==> src/rtl/dac_spi_frame_receiver.sv <==
// Receive-side decoder for the 8-lane DAC SPI bus: rebuilds 24-bit frames per lane, strobes codes, counts bad frames.
// Define DAC_RX_SYNC_FF_EN to add a two-flop synchronizer ahead of the input stage (latency +2 cycles).

module dac_spi_frame_receiver_lane #(
    parameter int FRAME_BITS = 24
) (
    input  logic        i_clk,
    input  logic        i_reset,
    input  logic        i_rx_enable,
    input  logic        i_sync_s,
    input  logic        i_sync_prev,
    input  logic        i_fall,
    input  logic        i_din_s,
    output logic [15:0] o_word,
    output logic [1:0]  o_pd,
    output logic        o_valid,
    output logic        o_err
);
    localparam int BC_W = $clog2(FRAME_BITS + 1);
    localparam logic [BC_W-1:0] BC_FULL = BC_W'(FRAME_BITS);
    // Only pd + data are ever observed, so the leading don't-care bits simply shift out the top.
    localparam int SR_W = 18;

    typedef enum logic [1:0] {
        ST_IDLE  = 2'd0,
        ST_SHIFT = 2'd1,
        ST_OVER  = 2'd2
    } state_t;

    state_t            r_state, w_state_nxt;
    logic [BC_W-1:0]   r_bc, w_bc_nxt;
    logic [SR_W-1:0]   r_sr, w_sr_nxt;
    logic [15:0]       r_word;
    logic [1:0]        r_pd;
    logic              r_valid, r_err;
    logic              w_done, w_err;

    // The DONE/ERR cycle is the registered strobe cycle; the lane is already back in IDLE then,
    // which ignores SCLK and re-arms only on a fresh SYNC falling edge.
    always_comb begin
        w_state_nxt = r_state;
        w_bc_nxt    = r_bc;
        w_sr_nxt    = r_sr;
        w_done      = 1'b0;
        w_err       = 1'b0;
        case (r_state)
            ST_IDLE: begin
                w_bc_nxt = '0;
                if (i_rx_enable && !i_sync_s && i_sync_prev)
                    w_state_nxt = ST_SHIFT;
            end
            ST_SHIFT: begin
                if (!i_rx_enable) begin
                    w_state_nxt = ST_IDLE;
                    w_bc_nxt    = '0;
                end else if (i_sync_s) begin
                    w_state_nxt = ST_IDLE;
                    w_bc_nxt    = '0;
                    w_done      = (r_bc == BC_FULL);
                    w_err       = (r_bc != BC_FULL);
                end else if (i_fall) begin
                    if (r_bc == BC_FULL) begin
                        w_state_nxt = ST_OVER;
                    end else begin
                        w_sr_nxt = {r_sr[SR_W-2:0], i_din_s};
                        w_bc_nxt = r_bc + 1'b1;
                    end
                end
            end
            ST_OVER: begin
                w_bc_nxt = '0;
                if (!i_rx_enable) begin
                    w_state_nxt = ST_IDLE;
                end else if (i_sync_s) begin
                    w_state_nxt = ST_IDLE;
                    w_err       = 1'b1;
                end
            end
            default: w_state_nxt = ST_IDLE;
        endcase
    end

    always_ff @(posedge i_clk) begin
        if (i_reset) begin
            r_state <= ST_IDLE;
            r_bc    <= '0;
            r_sr    <= '0;
            r_word  <= '0;
            r_pd    <= '0;
            r_valid <= 1'b0;
            r_err   <= 1'b0;
        end else begin
            r_state <= w_state_nxt;
            r_bc    <= w_bc_nxt;
            r_sr    <= w_sr_nxt;
            r_valid <= w_done;
            r_err   <= w_err;
            if (w_done) begin
                r_word <= r_sr[15:0];
                r_pd   <= r_sr[17:16];
            end
        end
    end

    assign o_word  = r_word;
    assign o_pd    = r_pd;
    assign o_valid = r_valid;
    assign o_err   = r_err;
endmodule

module dac_spi_frame_receiver #(
    parameter int NUM_CH     = 8,
    parameter int FRAME_BITS = 24,
    parameter int ERR_CNT_W  = 16
) (
    input  logic                   dataclk,
    input  logic                   reset,
    input  logic                   rx_enable,
    input  logic [NUM_CH-1:0]      DAC_SYNC,
    input  logic [NUM_CH-1:0]      DAC_SCLK,
    input  logic [NUM_CH-1:0]      DAC_DIN,
    output logic [16*NUM_CH-1:0]   rx_word,
    output logic [2*NUM_CH-1:0]    rx_pd,
    output logic [NUM_CH-1:0]      rx_valid,
    output logic [NUM_CH-1:0]      rx_frame_err,
    output logic [ERR_CNT_W-1:0]   rx_err_count
);
    localparam int PC_W  = $clog2(NUM_CH + 1);
    localparam int SUM_W = ERR_CNT_W + PC_W;

    logic [NUM_CH-1:0] w_sync_pre, w_sclk_pre, w_din_pre;
    logic [NUM_CH-1:0] r_sync_s, r_sclk_s, r_din_s, r_sclk_prev, r_sync_prev;
    logic [NUM_CH-1:0] w_fall;

`ifdef DAC_RX_SYNC_FF_EN
    logic [NUM_CH-1:0] r_sync_m1, r_sclk_m1, r_din_m1;
    logic [NUM_CH-1:0] r_sync_m2, r_sclk_m2, r_din_m2;

    always_ff @(posedge dataclk) begin
        if (reset) begin
            r_sync_m1 <= '1;
            r_sclk_m1 <= '1;
            r_din_m1  <= '1;
            r_sync_m2 <= '1;
            r_sclk_m2 <= '1;
            r_din_m2  <= '1;
        end else begin
            r_sync_m1 <= DAC_SYNC;
            r_sclk_m1 <= DAC_SCLK;
            r_din_m1  <= DAC_DIN;
            r_sync_m2 <= r_sync_m1;
            r_sclk_m2 <= r_sclk_m1;
            r_din_m2  <= r_din_m1;
        end
    end

    assign w_sync_pre = r_sync_m2;
    assign w_sclk_pre = r_sclk_m2;
    assign w_din_pre  = r_din_m2;
`else
    assign w_sync_pre = DAC_SYNC;
    assign w_sclk_pre = DAC_SCLK;
    assign w_din_pre  = DAC_DIN;
`endif

    // Idle-level reset values keep reset from looking like an SCLK or SYNC edge.
    always_ff @(posedge dataclk) begin
        if (reset) begin
            r_sync_s    <= '1;
            r_sclk_s    <= '1;
            r_din_s     <= '1;
            r_sclk_prev <= '1;
            r_sync_prev <= '1;
        end else begin
            r_sync_s    <= w_sync_pre;
            r_sclk_s    <= w_sclk_pre;
            r_din_s     <= w_din_pre;
            r_sclk_prev <= r_sclk_s;
            r_sync_prev <= r_sync_s;
        end
    end

    assign w_fall = r_sclk_prev & ~r_sclk_s;

    for (genvar n = 0; n < NUM_CH; n++) begin : g_lane
        dac_spi_frame_receiver_lane #(
            .FRAME_BITS(FRAME_BITS)
        ) u_lane (
            .i_clk       (dataclk),
            .i_reset     (reset),
            .i_rx_enable (rx_enable),
            .i_sync_s    (r_sync_s[n]),
            .i_sync_prev (r_sync_prev[n]),
            .i_fall      (w_fall[n]),
            .i_din_s     (r_din_s[n]),
            .o_word      (rx_word[16*n +: 16]),
            .o_pd        (rx_pd[2*n +: 2]),
            .o_valid     (rx_valid[n]),
            .o_err       (rx_frame_err[n])
        );
    end

    logic [ERR_CNT_W-1:0] r_err_count;
    logic [PC_W-1:0]      w_pop;
    logic [SUM_W-1:0]     w_sum;

    always_comb begin
        w_pop = '0;
        for (int n = 0; n < NUM_CH; n++)
            w_pop = w_pop + PC_W'(rx_frame_err[n]);
        w_sum = SUM_W'(r_err_count) + SUM_W'(w_pop);
    end

    // The sum is wide enough never to wrap, so any carry above ERR_CNT_W means saturate.
    always_ff @(posedge dataclk) begin
        if (reset)
            r_err_count <= '0;
        else if (|w_sum[SUM_W-1:ERR_CNT_W])
            r_err_count <= '1;
        else
            r_err_count <= w_sum[ERR_CNT_W-1:0];
    end

    assign rx_err_count = r_err_count;
endmodule

==> config.mk <==
export PLATFORM = ihp-sg13g2
export DESIGN_NAME = dac_spi_frame_receiver
export DESIGN_NICKNAME = d
export VERILOG_FILES = /design/src/rtl/dac_spi_frame_receiver.sv
export SDC_FILE = /design/constraint.sdc
export NUM_CORES = 1
export LEC_CHECK = 0
export BUFFER_PORTS_ARGS = -buffer_cell sg13g2_buf_2
export CAP_MARGIN = 40
export CELL_PAD_IN_SITES_DETAIL_PLACEMENT = 0
export CELL_PAD_IN_SITES_GLOBAL_PLACEMENT = 2
export CORE_UTILIZATION = 36
export CTS_CLUSTER_DIAMETER = 50
export CTS_CLUSTER_SIZE = 8
export DETAILED_ROUTE_END_ITERATION = 10
export HOLD_SLACK_MARGIN = 0.03
export PLACE_DENSITY = 0.91
export SLEW_MARGIN = 10
export SYNTH_ARGS = -nofsm -noshare
export SYNTH_HDL_FRONTEND = slang
export SYNTH_SLANG_ARGS = --single-unit
==> constraint.sdc <==
create_clock -name dataclk -period 1.95 [get_ports dataclk]
set_input_delay 0.39 -clock dataclk [delete_from_list [all_inputs] [get_ports dataclk]]
set_output_delay 0.39 -clock dataclk [all_outputs]
set_load 0.05 [all_outputs]
# Yosys cells after proc, flatten, opt, wreduce, memory -nomap -nowiden
# Index checks and enable logic that the tools add are counted.
[totals]
register_bits = 416
in_bits = 27
out_inout_bits = 176
[op_classes]
add_sub_neg = 16
n_eq_ne = 72
n_mux = 169
bitwise = 18
reduce_logical = 73
[op_table]
columns = ["cell", "count"]
rows = [
  ["5-bit two-way mux", 32],
  ["2-bit two-way mux", 56],
  ["5-bit one-hot mux with 2 select lines", 8],
  ["4-bit inequality test (second input constant)", 16],
  ["1-bit two-way mux", 56],
  ["2-bit one-hot mux with 3 select lines", 8],
  ["5-bit by 1-bit adder with 5-bit output (second input constant)", 8],
  ["5-bit equality test (second input constant)", 8],
  ["5-bit inequality test (second input constant)", 8],
  ["5-bit AND reduction", 8],
  ["4-bit by 3-bit inequality test with 1-bit output (second input constant)", 8],
  ["4-bit AND reduction", 8],
  ["3-bit inequality test (second input constant)", 8],
  ["3-bit AND reduction", 8],
  ["16-bit by 4-bit adder with 17-bit output", 1],
  ["4-bit by 1-bit adder with 4-bit output", 4],
  ["2-bit by 1-bit equality test with 1-bit output (second input constant)", 8],
  ["2-bit equality test (second input constant)", 8],
  ["1-bit logical AND", 16],
  ["2-bit zero test", 8],
  ["16-bit two-way mux", 1],
  ["2-bit by 1-bit inequality test with 1-bit output (second input constant)", 8],
  ["1-bit inverter", 16],
  ["1-bit one-hot mux with 2 select lines", 8],
  ["other kinds (9)", 30],
]

# Longest topological paths before layout
[depth]
depth_word = 10
ltp_mapped = 13

# By module
# A second synthesis with hierarchy kept.
[hier_totals]
cells_unflattened = 1867
hier_area_um2 = 35188.2
[modules_own_cells]
columns = ["module", "n_inst", "cells_each", "area_per_inst_um2"]
rows = [
  ["dac_spi_frame_receiver_lane (g_lane[0].u_lane ...)", 7, 200, 3786.6],
  ["dac_spi_frame_receiver", 1, 263, 4866.2],
  ["dac_spi_frame_receiver_lane (g_lane[6].u_lane)", 1, 204, 3815.7],
]

# Worst setup path after synthesis
# OpenSTA, ideal clock, no wires.
[synth_timing]
kind = "register to register"
from = "register r_err_count[0], in the netlist rx_err_count[0]"
to = "register r_err_count[12], in the netlist rx_err_count[12]"
setup_time_ps = 138
t_arrival_ps = 1856
t_required_ps = 1812
slack_ps = -45
path_stages_with_launch = 11
path_buffers = 2
path_cell_list = "dfrbpq_1 -> buf_8 -> and2_1 -> o21ai_1 -> nand4_1 -> xnor2_1 -> a221oi_1 -> buf_4 -> nor4_2 -> nand3_1 -> a221oi_1"
[synth_between]
elab_chain_cells = 3
[synth_rtl]
columns = ["item", "line_no", "source"]
rows = [
  ["from (decl)", "203", "logic [ERR_CNT_W-1:0] r_err_count;"],
  ["from (signal assigned)", "221", "r_err_count <= w_sum[ERR_CNT_W-1:0];"],
  ["16-bit by 4-bit adder with 17-bit output (*)", "211", "w_sum = SUM_W'(r_err_count) + SUM_W'(w_pop);"],
  ["4-bit OR reduction", "218", "else if (|w_sum[SUM_W-1:ERR_CNT_W])"],
  ["16-bit two-way mux (*)", "218", ""],
]
# Every way passes the cells marked *; elsewhere a longest branch is shown, timed or not.
# A chain may end at the register's enable or synchronous reset.

# Worst setup path after layout
[layout_timing]
from = "register g_lane[2].u_lane.r_err"
to = "register r_err_count[14], in the netlist rx_err_count[14]"
[layout_between]
elab_chain_cells = 9
[layout_rtl]
columns = ["item", "line_no", "source"]
rows = [
  ["from (decl)", "35", "logic r_valid, r_err;"],
  ["from (signal assigned)", "97", "r_err <= w_err;"],
  ["2-bit by 1-bit adder with 3-bit output (*)", "210", "w_pop = w_pop + PC_W'(rx_frame_err[n]);"],
  ["3-bit by 1-bit adder with 4-bit output (*)", "210", ""],
  ["4-bit by 1-bit adder with 4-bit output (*) (4 in a row)", "210", ""],
  ["16-bit by 4-bit adder with 17-bit output (*)", "211", ""],
  ["4-bit OR reduction", "218", ""],
  ["16-bit two-way mux (*)", "218", ""],
]
# Marks and branches as above.

==> flow_summary.ini <==
[drt]
vias_per_cell = 5.248
dr_wl_metal4_um = 649
wl_metal2_um = 34680
drt_iter0_markers = 595
dr_wl_metal3_um = 26720
wl_per_cell_um = 21.89
vias = 14880
ant_nets = 0
wl_um = 62060
drc = 0
drtPass1Iterations = 5

[die]
die_x_um = 343.5
core-area_mm2 = 0.09435
tap_cells = 0
boundaryPins = 203
initial_core_util_pct = 36.30
die_y_um = 343.5
die-area_mm2 = 0.1180
rows = 81

[grt]
grt_overflow_total = 0
grt_max_degree = 17
grt_first_pass_wirelength_um = 98850
grt_usage_pct = 6.878
antenna_found_initial = 0
grt_pass1_vias = 15540

[layout]
mostFrequentLayoutCells = 624 x nand2_1, 416 x tiehi, 414 x dfrbpq_1
design_area_mm2 = 0.04445
drive_gt1_share_pct = 12.73
n_fill_cell = 5511
nNetsFinal = 2809
final_common_cell = nand2_1
synthToLayoutAreaGrowth_pct = 29.79
diodes = 0
instances_no_fill = 2835

[cts]
clock_sink_count = 416
cts_buffer_depth = 3
cts_buffers = 96
clock_latency_ps = 330
clk_pin_slew_ps = 20
cts_tree = built
htree_levels = 4
cts_root_buffer = buf_16

[power_and_ir_drop]
finalPower_mw = 23.64
ir_drop_mv = 45.44
power.density_mw_per_mm2 = 531.8
leakage_nw = 3369

[critical_path]
critical-path-max-stage-delay_ps = 250
critPathTopFamily = simple AND/OR/NAND/NOR gates
worst_setup_path_end_kind = register
cp_common_cell = buf_1
required_ps = 2160
worst-path-buf-inv = 3
crit_type = register to register
crit_fanout = 8
slowest_stage = dfrbpq_1
cp_cell_sequence = buf_1 > nand2_1 > and2_1 > a221oi_1 > o21ai_1 > buf_1 > or2_1 > nor4_2 > buf_2 > and4_1 > nor3_1
start_kind = register
cp.arrival_ps = 2030

[timing]
clock.fmax_ghz = 0.5478
slew_headroom_pct = 79.96
drv_fanout = 1
tightest_slew_ps = 502.5
finalCriticalPeriod_ps = 1825
finClkSkew_ps = 10.35
hold_viol = 0
setup_viol_count_final = 0
slew_violations = 0
setup_tns_ps = 0
finalCritPeriodShare_pct = 93.61

[yosys]
synth_flop_cell = dfrbpq_1
ys_types = 34
netlist_area_mm2 = 0.03425
yosysWarnings = 1
synth_top_area_cell = dfrbpq_1
ys_ff_latch = 416
syn_inst = 2045
yosysSeqAreaShare_pct = 59.50
yosysTopAreaCellShare_pct = 59.50
syn_avg_cell_area_um2 = 16.75
synthTopCellsByArea = dfrbpq_1 59%, nand2_1 13%, a21oi_1 9.5%

[run]
cap_violations = 0

[outcome]
violations = fanout limit
outcome = finished, violations left

[placed_design]
place.gp.congestion = 0.5087
placed_area_mm2 = 0.03907
port-buffer-count = 202
dp_hpwl_um = 46860
dp_cells = 2676

[hold_path]
min_path_type = input pin to register
[metrics by stage]
step	hold slack (ps)	worst slack, ps	utilization (%)
CTS	156.4	4.383	47.02
finish	226.8	124.7	47.12
global route	121.1	-2.633	47.12
detailed placement	273.5	-10.79	41.41
global placement	268.8	94.80	41.41
floorplan	262.2	63.43	-
[where the power goes]
| part | total [mW] | switching (mW) | internal (mW) |
|---|---|---|---|
| Combinational | 0.434 | 0.303 | 0.130 |
| Clock | 11.6 | 3.28 | 8.33 |
| Sequential | 11.6 | 0.0304 | 11.6 |
| Total | 23.6 | 3.61 | 20.0 |
[routing by layer]
metal	vias up	GRT usage (%)	part of all wire [%]
Metal3	127	10.92	43
Metal2	6527	17.14	56
Metal4	0	0	1.0
Metal1	8223	-	-
Metal5	-	0	0
[what timing repair did]
action / CTS / global route
hold buffers: 0 / 0
gates resized for setup: 0 / 6
setup endpoints to repair: 0 / 15
setup buffers: 0 / 8
[cell usage after synthesis, drive strengths merged, types with 9 or more instances]
master / number
xnor2: 18
nor2b: 36
nand3: 16
a21oi: 359
dfrbpq: 416
o21ai: 50
inv: 27
nor4: 27
and2: 27
nor3: 17
nand3b: 10
nand2: 625
and4: 12
nand2b: 39
and3: 18
nor2: 70
a221oi: 9
nand4: 23
buf: 161
or2: 57
[area by class of cell]
class | instances | area (um^2) | share of cell area (%)
inverters | 27 | 147.0 | 0.3306
multi-input cells | 1440 | 12380 | 27.85
repair buffers | 385 | 3235 | 7.277
tie cells | 416 | 3019 | 6.792
flip-flops and latches | 416 | 20380 | 45.85
clock inverters | 34 | 243.1 | 0.5469
clock buffers | 117 | 5046 | 11.35
[worst paths after layout]
check | start | endpoint | slack [ps] | depth (start not counted)
max | g_lane[2].u_lane.o_err$_SDFF_PP0_ | rx_err_count[14]$_SDFF_PP0_ | 120 | 11
min reg2reg | r_din_s[3]$_SDFF_PP1_ | g_lane[3].u_lane.r_sr[0]$_SDFFE_PP0P_ | 280 | 2
max reg2reg | g_lane[2].u_lane.o_err$_SDFF_PP0_ | rx_err_count[14]$_SDFF_PP0_ | 120 | 11
min | DAC_DIN[0] | r_din_s[0]$_SDFF_PP1_ | 230 | 2
[state kept, by name, summed over array words and instances, names as in the netlist]
signal	cells
g_lane.u_lane.o_err	8
g_lane.u_lane.o_pd	16
g_lane.u_lane.o_valid	8
g_lane.u_lane.o_word	128
g_lane.u_lane.r_bc	40
g_lane.u_lane.r_sr	144
g_lane.u_lane.r_state	16
r_din_s	8
r_sclk_prev	8
r_sclk_s	8
r_sync_prev	8
r_sync_s	8
rx_err_count	16
[logic make-up (layout without fill, tap and decap cells)]
group	Yosys count	in the layout	synth area share, %
multiplexers	4	4	0.2119
other	1	416	0.02119
buffers and inverters	188	563	4.397
AO/OA/AOI/OAI	428	428	11.55
flip-flops	416	416	59.50
XOR/XNOR	25	25	1.059
AND/OR/NAND/NOR	983	983	23.27
Note: power is estimated with default switching activity, not from simulation.
